## src/rtl/eth_rx.sv

```systemverilog
// eth_rx: RMII receive path with preamble hunt, header capture, FCS strip and CRC check.
// Define ETH_RX_ADDR_FILTER_EN to drop frames not sent to pMAC_ADDR or broadcast.
module eth_rx #(
    parameter logic [47:0] pMAC_ADDR  = 48'h020000000001,
    parameter int          pMAX_FRAME = 1518
) (
    input  logic        Clk,
    input  logic        Rst,
    input  logic [1:0]  Rxd,
    input  logic        Crs_Dv,
    output logic [7:0]  Eth_Byte,
    output logic        Eth_Byte_Valid,
    output logic        Eth_Pkt_Start,
    output logic        Eth_Pkt_Done,
    output logic        Eth_Crc_Ok,
    output logic        Eth_Frame_Err,
    output logic [47:0] Eth_Src_Addr,
    output logic [15:0] Eth_Len_Type
);

    localparam int lCntW = $clog2(pMAX_FRAME + 2);
    localparam logic [31:0] lCrcInit = 32'hFFFFFFFF;
    localparam logic [31:0] lCrcRes = 32'hDEBB20E3;
    localparam logic [lCntW-1:0] lMaxCnt = lCntW'(pMAX_FRAME);
    localparam logic [lCntW-1:0] lMinCnt = lCntW'(64);

    typedef enum logic [2:0] {
        WAIT_IDLE,
        IDLE,
        PREAMBLE,
        HEADER,
        DATA,
        DROP,
        DONE
    } state_t;

    state_t state;
    logic [1:0] dibitCnt;
    logic [2:0] preCnt;
    logic [7:0] shiftByte;
    logic [lCntW-1:0] byteCnt;
    logic [31:0] crc;
    logic [39:0] hdrShift;
    logic [3:0][7:0] dly;
    logic [2:0] dlyCnt;
    logic started;
    logic reject;

    logic dibitValid;
    logic preamble;
    logic [7:0] nextByte;
    logic [47:0] hdrNext;
    logic [31:0] crcNext;
    logic [2:0] preInc;

    function automatic logic [31:0] crcByte(input logic [31:0] c, input logic [7:0] d);
        logic [31:0] r;
        r = c ^ {24'd0, d};
        for (int i = 0; i < 8; i++)
            r = r[0] ? ((r >> 1) ^ 32'hEDB88320) : (r >> 1);
        return r;
    endfunction

    // Carrier low mid-byte is still data: RMII toggles CRS_DV near frame end.
    always_comb begin
        dibitValid = Crs_Dv || (dibitCnt != 2'd0);
        preamble = Crs_Dv && (Rxd == 2'b01);
        nextByte = {Rxd, shiftByte[7:2]};
        hdrNext = {hdrShift, nextByte};
        crcNext = crcByte(crc, nextByte);
        preInc = (preCnt == 3'd4) ? preCnt : preCnt + 3'd1;
    end

`ifndef ETH_RX_ADDR_FILTER_EN
    logic unusedMac;
    assign unusedMac = ^pMAC_ADDR;
`endif

    always_ff @(posedge Clk) begin
        if (Rst) begin
            state <= WAIT_IDLE;
            dibitCnt <= '0;
            preCnt <= '0;
            shiftByte <= '0;
            byteCnt <= '0;
            crc <= lCrcInit;
            hdrShift <= '0;
            dly <= '0;
            dlyCnt <= '0;
            started <= 1'b0;
            reject <= 1'b0;
            Eth_Byte <= '0;
            Eth_Byte_Valid <= 1'b0;
            Eth_Pkt_Start <= 1'b0;
            Eth_Pkt_Done <= 1'b0;
            Eth_Crc_Ok <= 1'b0;
            Eth_Frame_Err <= 1'b0;
            Eth_Src_Addr <= '0;
            Eth_Len_Type <= '0;
        end else begin
            Eth_Byte_Valid <= 1'b0;
            Eth_Pkt_Start <= 1'b0;
            Eth_Pkt_Done <= 1'b0;
            Eth_Crc_Ok <= 1'b0;
            Eth_Frame_Err <= 1'b0;
            unique case (state)
                WAIT_IDLE: begin
                    if (!Crs_Dv) state <= IDLE;
                end
                IDLE: begin
                    if (preamble) begin
                        state <= PREAMBLE;
                        preCnt <= preInc;
                        reject <= 1'b0;
                    end else if (!Crs_Dv) begin
                        preCnt <= '0;
                    end
                end
                PREAMBLE: begin
                    if (!Crs_Dv) begin
                        state <= IDLE;
                        preCnt <= '0;
                    end else begin
                        unique case (Rxd)
                            2'b01: preCnt <= preInc;
                            2'b00: preCnt <= preCnt;
                            2'b11: begin
                                preCnt <= '0;
                                if (preCnt >= 3'd4) begin
                                    state <= HEADER;
                                    dibitCnt <= '0;
                                    byteCnt <= '0;
                                    crc <= lCrcInit;
                                    dlyCnt <= '0;
                                    started <= 1'b0;
                                end else begin
                                    state <= DROP;
                                end
                            end
                            default: begin
                                preCnt <= '0;
                                state <= DROP;
                            end
                        endcase
                    end
                end
                HEADER, DATA: begin
                    if (!dibitValid) begin
                        state <= DONE;
                        Eth_Pkt_Done <= !reject;
                        Eth_Crc_Ok <= !reject && (crc == lCrcRes);
                        Eth_Frame_Err <= !reject && (byteCnt < lMinCnt);
                    end else begin
                        shiftByte <= nextByte;
                        dibitCnt <= dibitCnt + 2'd1;
                        if (dibitCnt == 2'd3) begin
                            if (byteCnt == lMaxCnt) begin
                                state <= DROP;
                            end else begin
                                byteCnt <= byteCnt + 1'b1;
                                crc <= crcNext;
                                hdrShift <= hdrNext[39:0];
                                if (state == HEADER) begin
`ifdef ETH_RX_ADDR_FILTER_EN
                                    if (byteCnt == lCntW'(5) && hdrNext != '1 &&
                                        hdrNext != pMAC_ADDR)
                                        reject <= 1'b1;
`endif
                                    if (byteCnt == lCntW'(11) && !reject)
                                        Eth_Src_Addr <= hdrNext;
                                    if (byteCnt == lCntW'(13)) begin
                                        if (!reject) Eth_Len_Type <= hdrNext[15:0];
                                        state <= DATA;
                                    end
                                end else begin
                                    // Four-byte delay line holds back the FCS.
                                    dly <= {dly[2:0], nextByte};
                                    if (dlyCnt == 3'd4) begin
                                        if (!reject) begin
                                            Eth_Byte <= dly[3];
                                            Eth_Byte_Valid <= 1'b1;
                                            Eth_Pkt_Start <= !started;
                                        end
                                        started <= 1'b1;
                                    end else begin
                                        dlyCnt <= dlyCnt + 3'd1;
                                    end
                                end
                            end
                        end
                    end
                end
                DROP: begin
                    if (!Crs_Dv) begin
                        state <= DONE;
                        Eth_Pkt_Done <= !reject;
                        Eth_Frame_Err <= !reject;
                    end
                end
                DONE: begin
                    state <= IDLE;
                    preCnt <= preamble ? 3'd1 : 3'd0;
                end
                default: state <= WAIT_IDLE;
            endcase
        end
    end

endmodule

```

## config.mk

```make
export PLATFORM = asap7
export DESIGN_NAME = eth_rx
export DESIGN_NICKNAME = d
export VERILOG_FILES = /design/src/rtl/eth_rx.sv
export SDC_FILE = /design/constraint.sdc
export NUM_CORES = 1
export LEC_CHECK = 0
export BUFFER_PORTS_ARGS = -buffer_cell BUFx4_ASAP7_75t_R
export CAP_MARGIN = 20
export CORE_MARGIN = 2
export CORE_UTILIZATION = 50
export CORNER = TC
export CTS_BUF_LIST = BUFx2_ASAP7_75t_R BUFx4_ASAP7_75t_R BUFx8_ASAP7_75t_R
export DETAILED_ROUTE_END_ITERATION = 7
export GPL_TIMING_DRIVEN = 0
export PLACE_DENSITY = 0.73
export SLEW_MARGIN = 20
export SYNTH_ARGS = -nofsm -noshare
export SYNTH_HDL_FRONTEND = slang
export SYNTH_SLANG_ARGS = --single-unit
```

## constraint.sdc

```tcl
# times in ps, capacitances in fF
create_clock -name Clk -period 309 [get_ports Clk]
set_input_delay 46.35 -clock Clk [delete_from_list [all_inputs] [get_ports Clk]]
set_output_delay 46.35 -clock Clk [all_outputs]
set_load 5 [all_outputs]
```

==> impl_metrics.tcl, run 1 <==
set metrics [dict create \
    status "complete, but fails checks" \
    violations "setup timing" \
    final.period_utilization 1.05 \
    power_w 0.00225 \
    endpoint_kind "flop" \
    place_hpwl_um 2140 \
    peakVddDrop_uv 5950 \
    wl_m3_um 1450 \
    hold_viol 0 \
    m4_length_um 294 \
    cts_buffers 25 \
    hold_path_depth 3 \
    rr_startpoint "state[2]" \
    fin_ws_ps -13.9 \
    regToRegSetupSlack_ps -14 \
    antenna_left 0 \
    worst_pin_slew_ps 83.2 \
    die_y_um 20.7 \
    ys_warn_count 1 \
    gp_congestion 0.567 \
    cts_tree "done" \
    routed_wl_um 3040 \
    mostFrequentLayoutCell "DFFHQNx1" \
    cp-start-kind "flop" \
    hold_path.class "input pin to flop" \
    num-fill-cells 1372 \
    final_util 0.615 \
    required_ps 390 \
    clock_path_buffers 3 \
    io_pins 82 \
    fmax_ghz 3.10 \
    yosys_most_used_dff "DFFHQNx1" \
    avgSynthCellArea_um2 0.134 \
    power.leakage_nw 193 \
    drc_errors 0 \
    layout_common_cells "DFFHQNx1 (203), INVx1 (164), NAND2x1 (147)" \
    relSlewSlack 0.740 \
    area_growth_pct 20.4 \
    grt_pass1_vias 8482 \
    row_count 61 \
    cts_max_level 1 \
    rsz0062_at_grt "yes" \
    drive_gt1_frac 0.434 \
    worstPathMaxFanout 6 \
    synthArstFlopShare 0 \
    seqCellArea_um2 61.3 \
    synthDistinctLibCells 41 \
    r2r_end "hdrShift[26]" \
    cap_viol_max_count 0 \
    ys_seq_area_frac 0.437 \
    drt_pass1_iterations 4 \
    port_buffers 81 \
    wl_m2_um 1200 \
    nets 1225 \
    start_util 0.511 \
    synthCells 1041 \
    die_x_um 20.7 \
    multi_input_area_um2 66.3 \
    overflow 0 \
    syn_nets 1046 \
    hold_ws_ps 10.2 \
    syn_area_um2 140 \
    synth_seq_cells 210 \
    rr_worst_depth 11 \
    drt_first_iter_violations 241 \
    wl_per_cell_um 2.24 \
    finalSetupViolCount 114 \
    num_antenna_cells 0 \
    finalMaxSlewViolations 0 \
    criticalPathCategory "flop to flop" \
    grt_use_total 0.0797 \
    via_count 9695 \
    clock_skew_ps 7.44 \
    via_per_inst 7.15 \
    core-area_um2 274 \
    p_per_area_mw_per_mm2 13400 \
    synth_top_cell_area_share 0.437 \
    die_area_um2 430 \
    cts.clk_slew.worst_paths_ps 16 \
    insertion_delay_ps 98 \
    fin_crit_ps 323 \
    hold_end "preCnt[0]" \
    cp.arrival_ps 404 \
    root_buffer "BUFx4" \
    clock-sinks 210 \
    grt_pass1_wl_um 4510 \
    min_from "Crs_Dv" \
    ys_top_cells_by_area "DFFHQNx1 (44%), OA211x2 (10%), NAND2x1 (9.4%)" \
    grt_max_degree 13 \
    yosysTopAreaCell "DFFHQNx1" \
]
layout make-up:
| cell class | instances | area share |
|---|---|---|
| buffer | 64 | 0.0481 |
| tap | 122 | 0.0211 |
| sequential | 210 | 0.364 |
| clock buffer | 39 | 0.0337 |
| timing repair buffer | 153 | 0.0947 |
| clock inverter | 2 | 0.000779 |
| multi-input combinational | 599 | 0.394 |
| inverter | 167 | 0.0440 |
metal layers:
metal | part of all wire | track usage
M2 | 0.40 | 0.194
M3 | 0.48 | 0.161
M4 | 0.097 | 0.0172
M5 | 0.031 | 0.0141
M6 | 0 | 0
M7 | 0 | 0
repair_timing:
action / 4_1_cts / 5_1_grt
hold endpoints to repair: 0 / 0
gates cloned: 2 / 11
hold buffers: 0 / 0
pin swaps: 9 / 22
gates resized for setup: 25 / 70
setup buffers: 25 / 35
endpoints found under the setup margin: 192 / 153
logic make-up after synthesis:
family,share of synthesized area
AND/OR/NAND/NOR,0.181
XOR/XNOR,0.0873
AO/OA/AOI/OAI,0.201
flip-flops,0.437
buffers and inverters,0.0936
metrics by stage:
stage / instances / setup TNS [ps] / setup slack [ps] / cell area, µm²
after floorplan: 1041 / -18.0 / -8.43 / 141
after global placement: 1244 / -4752 / -45.8 / 153
after detailed placement: 1244 / -4874 / -46.1 / 153
after CTS: 1312 / -550 / -10.2 / 162
after global routing: 1356 / -1537 / -19.3 / 169
final: 1356 / -789 / -13.9 / 169
synth_stat cells (2+ instances only):
cell,number
AND2x2,23
AND3x1,14
AND4x1,10
AND5x1,3
AO21x1,39
AO31x2,2
AO32x1,13
AOI211x1,2
AOI21x1,27
AOI22x1,17
BUFx2,46
BUFx3,7
BUFx4f,3
BUFx6f,7
DFFHQNx1,210
INVx1,164
NAND2x1,151
NAND2x2,2
NOR2x1,15
OA211x2,122
OA21x2,11
OAI21x1,4
OR2x2,11
OR3x1,30
OR4x1,16
OR5x1,4
XNOR2x1,2
XNOR2x2,59
XOR2x2,15
critical path, cell delays in order (launching register included):
cell and delay (ps):
DFFHQNx2 65, BUFx6f 24, OR3x1 31, BUFx6f 21, BUFx3 20, AOI21x1 21
BUFx6f 23, BUFx6f 16, NAND2x2 16, BUFx3 29, NAND2x1 11, OA211x2 28
registers in the layout, summed over array words and instances, names as in the netlist, 3 cells and up:
signal        count
Eth_Byte          8
dly              32
Eth_Src_Addr     48
hdrShift         40
byteCnt          11
Eth_Len_Type     16
state             3
crc              32
dlyCnt            3
shiftByte         6
preCnt            3
where the power goes:
group          total, W  internal [W]  leakage, nW  switching [W]
sequential     0.000891      0.000863         46.1      0.0000277
clock          0.000616      0.000341         7.55       0.000276
combinational  0.000745      0.000428          140       0.000316
worst max path at each step:
stage                       startpoint            to  slack (ps)
after floorplan           shiftByte[2]       crc[20]          -8
after global placement        state[2]     dlyCnt[1]         -46
after detailed placement  shiftByte[2]       crc[20]         -46
after CTS                     state[2]        crc[3]         -10
after global routing          state[2]  hdrShift[28]         -19
final                         state[2]  hdrShift[26]         -14
Note: power is estimated with default switching activity, not from simulation.
==> run 2: changes to the inputs <==
- CORE_UTILIZATION: 50 -> 40
- PLACE_DENSITY: 0.73 -> default
==> run 2 against run 1 <==
The run still ends with setup timing unresolved. Die area grew 20%. Critical path depth is 2 lower. Fmax is 0.21% lower. Sequential share of layout area about the same. Design area barely moved. Routed wire length rose by 5.1%. Utilization fell by 12 points. Worst setup slack worse by 0.69 ps. Cell count increased by 0.88%. Via count fell by 0.19%. Sequential cell count is the same. Highest routed layer unchanged.
==> impl_metrics.tcl, run 2 (synthesis results as in run 1) <==
set metrics [dict create \
    port_buffers 81 \
    cts_max_level 1 \
    fmax_ghz 3.09 \
    nets 1219 \
    insertion_delay_ps 98 \
    grt_max_degree 13 \
    m4_length_um 250 \
    wl_m3_um 1480 \
    worst_pin_slew_ps 81.1 \
    top_regs "Eth_Src_Addr (48), hdrShift (40)" \
    pre_cts_ws_ps -46.4 \
    status "complete, but fails checks" \
    mostFrequentLayoutCell "DFFHQNx1" \
    endpoint_kind "flop" \
    die_area_um2 516 \
    regToRegSetupSlack_ps -15 \
    r2r_end "crc[27]" \
    wl_m2_um 1370 \
    die_x_um 22.7 \
    area_growth_pct 20.4 \
    hold_path.class "input pin to flop" \
    clock_skew_ps 7.07 \
    drt_first_iter_violations 211 \
    cts_tree "done" \
    violations "setup timing" \
    drive_gt1_frac 0.436 \
    cts.clk_slew.worst_paths_ps 16 \
    criticalPathCategory "flop to flop" \
    peakVddDrop_uv 3920 \
    rr_startpoint "state[2]" \
    gp_congestion 0.560 \
    power.leakage_nw 191 \
    io_pins 82 \
    layout_common_cells "DFFHQNx1 (203), INVx1 (163), NAND2x1 (148)" \
    placed_cells 1258 \
    internal-power_w 0.00167 \
    p_clk_frac 0.296 \
    drt_pass1_iterations 4 \
    wl_per_cell_um 2.33 \
    antenna_left 0 \
    min_from "Crs_Dv" \
    fin_ws_ps -14.6 \
    num_antenna_cells 0 \
    hold_buffers 0 \
    hold_viol 0 \
    p_switching_w 0.000629 \
    rsz0062_at_grt "yes" \
    die_y_um 22.7 \
    swShare 0.273 \
    row_count 68 \
    cts_buffers 26 \
    finalMaxSlewViolations 0 \
    largest_reg_flops 48 \
    grt_pass1_vias 8407 \
    num-fill-cells 1793 \
    clock_path_buffers 3 \
    root_buffer "BUFx4" \
    via_count 9677 \
    routed_wl_um 3190 \
    rr_worst_depth 9 \
    instances_no_fill 1368 \
    power_frac_comb 0.316 \
    grt_pass1_wl_um 4710 \
    clock-sinks 210 \
    place_hpwl_um 2280 \
    required_ps 391 \
    final.period_utilization 1.05 \
    p_per_area_mw_per_mm2 13700 \
    largest_register "Eth_Src_Addr" \
    finalSetupViolCount 69 \
    grt_use_total 0.0714 \
    via_per_inst 7.07 \
    drc_errors 0 \
    worstPathMaxFanout 10 \
    overflow 0 \
    cp.arrival_ps 405 \
    cap_viol_max_count 0 \
    core-area_um2 342 \
    fin_crit_ps 324 \
    fin_setup_tns_ps -293 \
    relSlewSlack 0.747 \
    startpoint "state[2]" \
    power_frac_seq 0.388 \
    start_util 0.409 \
    cp-start-kind "flop" \
    cp-endpoint "crc[27]" \
]
[run 2: cell types whose count changed in the layout (fill, tap and decap cells not counted), moves of 3 or more]
cell / before / now
BUFx8: 27 / 32
AO21x2: 12 / 16
BUFx3: 54 / 60
AO21x1: 28 / 24
BUFx6f: 23 / 19
BUFx4: 87 / 84
[run 2: final cells by class]
class | instances | area [µm²] | area share
Clock buffer | 44 | 6.56 | 0.0389
Clock inverter | 2 | 0.131 | 0.000779
Inverter | 167 | 7.42 | 0.0440
Sequential cell | 210 | 61.3 | 0.364
Buffer | 63 | 7.83 | 0.0465
Multi-Input combinational cell | 599 | 66.3 | 0.393
Tap cell | 136 | 3.97 | 0.0235
Timing Repair Buffer | 147 | 15.0 | 0.0888
[run 2: worst min-delay path by stage]
stage,cells past startpoint,end,slack (ps)
6_report,3,preCnt[0],10
5_1_grt,3,preCnt[0],6
4_1_cts,3,preCnt[0],7
3_5_place_dp,1,Eth_Len_Type[7],52
3_3_place_gp,1,Eth_Len_Type[15],52
2_1_floorplan,1,Eth_Len_Type[0],51
[run 2: what timing repair did]
item                                    CTS  global route
setup buffers                            27            32
gates cloned                              0             7
gates resized for setup                  23            56
pin swaps                                15            20
endpoints found under the setup margin  192           150
[run 2: layer usage]
metal  share of wire  vias to the layer above  GRT usage
M6                 0                        0          0
M7                 0                        -          0
M1                 -                     3789          -
M2              0.43                     5338      0.175
M3              0.46                      464      0.141
M4             0.078                       86     0.0177
M5             0.030                        0     0.0133
[run 2: worst max-delay path, stage by stage (launching register included)]
cell	delay [ps]
DFFHQNx2	67
BUFx6f	25
OR3x1	31
BUFx6f	22
AO21x2	30
AO22x2	29
BUFx6f	22
BUFx3	28
AO32x1	35
NAND2x1	11
[run 2: stage by stage]
| stage | hold slack [ps] | cell area [µm²] | utilization | power, W |
|---|---|---|---|---|
| finish | 10.4 | 169 | 0.493 | 0.00230 |
| CTS | 7.41 | 163 | 0.477 | 0.00227 |
| global route | 5.78 | 169 | 0.493 | 0.00236 |
| detailed placement | 52.5 | 153 | 0.448 | 0.00156 |
| global placement | 52.3 | 153 | 0.448 | 0.00156 |
| floorplan | 51.0 | 141 | - | 0.00149 |
[run 2: power groups by stage]
stage | combinational (W) | clock (W) | sequential [W]
5_1_grt | 0.000754 | 0.000716 | 0.000893
3_3_place_gp | 0.000634 | 0 | 0.000923
2_1_floorplan | 0.000576 | 0 | 0.000914
6_report | 0.000728 | 0.000681 | 0.000893
4_1_cts | 0.000692 | 0.000688 | 0.000893
3_5_place_dp | 0.000637 | 0 | 0.000922
==> run 3: changes to the inputs <==
- CORE_MARGIN: 2 -> default
==> run 3 against run 2 <==
The run still ends with setup timing unresolved. Power down 0.25%. Clock power shrank 1%. Critical path depth fell by 2. Sequential power is essentially flat. Die area down 17%. Combinational power is 0.7% higher. Utilization decreased by 0.17 points. Routed wire length is 3.2% lower. Critical path type unchanged. Critical endpoint is now crc[20]. Highest routed layer unchanged.
==> impl_metrics.tcl, run 3 (synthesis results as in run 1) <==
set metrics [dict create \
    io_pins 82 \
    drive_gt1_frac 0.434 \
    antenna_left 0 \
    endpoint_kind "flop" \
    drt_pass1_iterations 4 \
    row_count 68 \
    power.leakage_nw 188 \
    cts_buffers 26 \
    clock-sinks 210 \
    cp-start-kind "flop" \
    wl_m3_um 1480 \
    via_per_inst 7.09 \
    clock_skew_ps 6.99 \
    placed_cells 1258 \
    seqCellArea_um2 61.4 \
    fin_ws_ps -8.19 \
    hold_buffers 0 \
    hold_path.class "input pin to flop" \
    violations "setup timing" \
    die_x_um 20.7 \
    die_area_um2 429 \
    largest_reg_flops 48 \
    p_per_area_mw_per_mm2 13700 \
    drc_errors 0 \
    grt_pass1_vias 8667 \
    fmax_ghz 3.15 \
    overflow 0 \
    cap_viol_max_count 0 \
    cp.arrival_ps 407 \
    wl_per_cell_um 2.25 \
    fin_crit_ps 317 \
    finalSetupViolCount 21 \
    routed_wl_um 3090 \
    wl_m2_um 1330 \
    nets 1221 \
    via_count 9724 \
    cts_tree "done" \
    start_util 0.409 \
    worst_pin_slew_ps 83.9 \
    fin_setup_tns_ps -42.4 \
    rsz0062_at_grt "yes" \
    finalMaxSlewViolations 0 \
    grt_use_total 0.0839 \
    die_y_um 20.7 \
    layout_common_cells "DFFHQNx1 (202), INVx1 (164), NAND2x1 (149)" \
    insertion_delay_ps 98 \
    cts.clk_slew.worst_paths_ps 15 \
    clock_path_buffers 3 \
    largest_register "Eth_Src_Addr" \
    root_buffer "BUFx4" \
    num-fill-cells 1739 \
    status "complete, but fails checks" \
    final.period_utilization 1.03 \
    top_regs "Eth_Src_Addr (48), hdrShift (40)" \
    m4_length_um 212 \
    peakVddDrop_uv 3540 \
    drt_first_iter_violations 259 \
    core-area_um2 342 \
    gp_congestion 0.547 \
    instances_no_fill 1372 \
    cts_max_level 1 \
    criticalPathCategory "flop to flop" \
    mostFrequentLayoutCell "DFFHQNx1" \
    area_growth_pct 20.0 \
    grt_max_degree 14 \
    required_ps 398 \
    port_buffers 81 \
    num_antenna_cells 0 \
    relSlewSlack 0.738 \
    place_hpwl_um 2180 \
    hold_viol 0 \
    final_util 0.491 \
    multi_input_area_um2 66.2 \
    worstPathMaxFanout 3 \
    grt_pass1_wl_um 4650 \
]
run 3: cell types whose count changed in the layout (fill, tap and decap cells not counted), sizes merged:
cell,change
BUF,-5
INV,+9
run 3: stage by stage:
step / area (µm²) / power [W] / worst slack, ps / hold WS, ps
2_1_floorplan: 141 / 0.00149 / -8.43 / 51.0
3_3_place_gp: 153 / 0.00156 / -49.4 / 52.5
3_5_place_dp: 153 / 0.00156 / -48.2 / 52.4
4_1_cts: 164 / 0.00227 / -5.32 / 6.56
5_1_grt: 168 / 0.00236 / -13.0 / 4.76
6_report: 168 / 0.00230 / -8.19 / 11.6
run 3: worst paths after layout:
check                   from              end  slack (ps)  cells past startpoint
min                   Crs_Dv        preCnt[0]          12                      3
max reg2reg     shiftByte[3]          crc[20]          -8                      7
min reg2reg  Eth_Len_Type[9]  Eth_Len_Type[9]          52                      1
max             shiftByte[3]          crc[20]          -8                      7
run 3: repair_timing:
action / CTS / global route
pin swaps: 14 / 19
gates cloned: 0 / 4
setup endpoints to repair: 192 / 131
gates resized for setup: 30 / 41
setup buffers: 33 / 30
run 3: power by group:
group          switching [W]  internal, W  total [W]
Sequential         0.0000280     0.000863   0.000891
Combinational       0.000314     0.000419   0.000733
Clock               0.000300     0.000374   0.000673
Total               0.000641      0.00166    0.00230
run 3: layer usage:
layer,share of wire,track usage
M4,0.069,0.0164
M2,0.43,0.209
M3,0.48,0.169
M5,0.024,0.0132
M6,0,0
M7,0,0
run 3: worst max-delay path, cell delays in order (launching register included):
cell      delay, ps
DFFHQNx2         69
XOR2x2           40
BUFx6f           22
XOR2x2           36
XNOR2x2          41
XNOR2x1          23
OR4x1            38
OA211x2          38
run 3: final cells by class:
cell class | count | area share
well taps | 136 | 0.0236
inverters | 167 | 0.0443
repair buffers | 148 | 0.0886
clock buffers | 37 | 0.0354
plain buffers | 64 | 0.0444
multi-input cells | 599 | 0.394
flip-flops and latches | 210 | 0.365
clock inverters | 11 | 0.00434
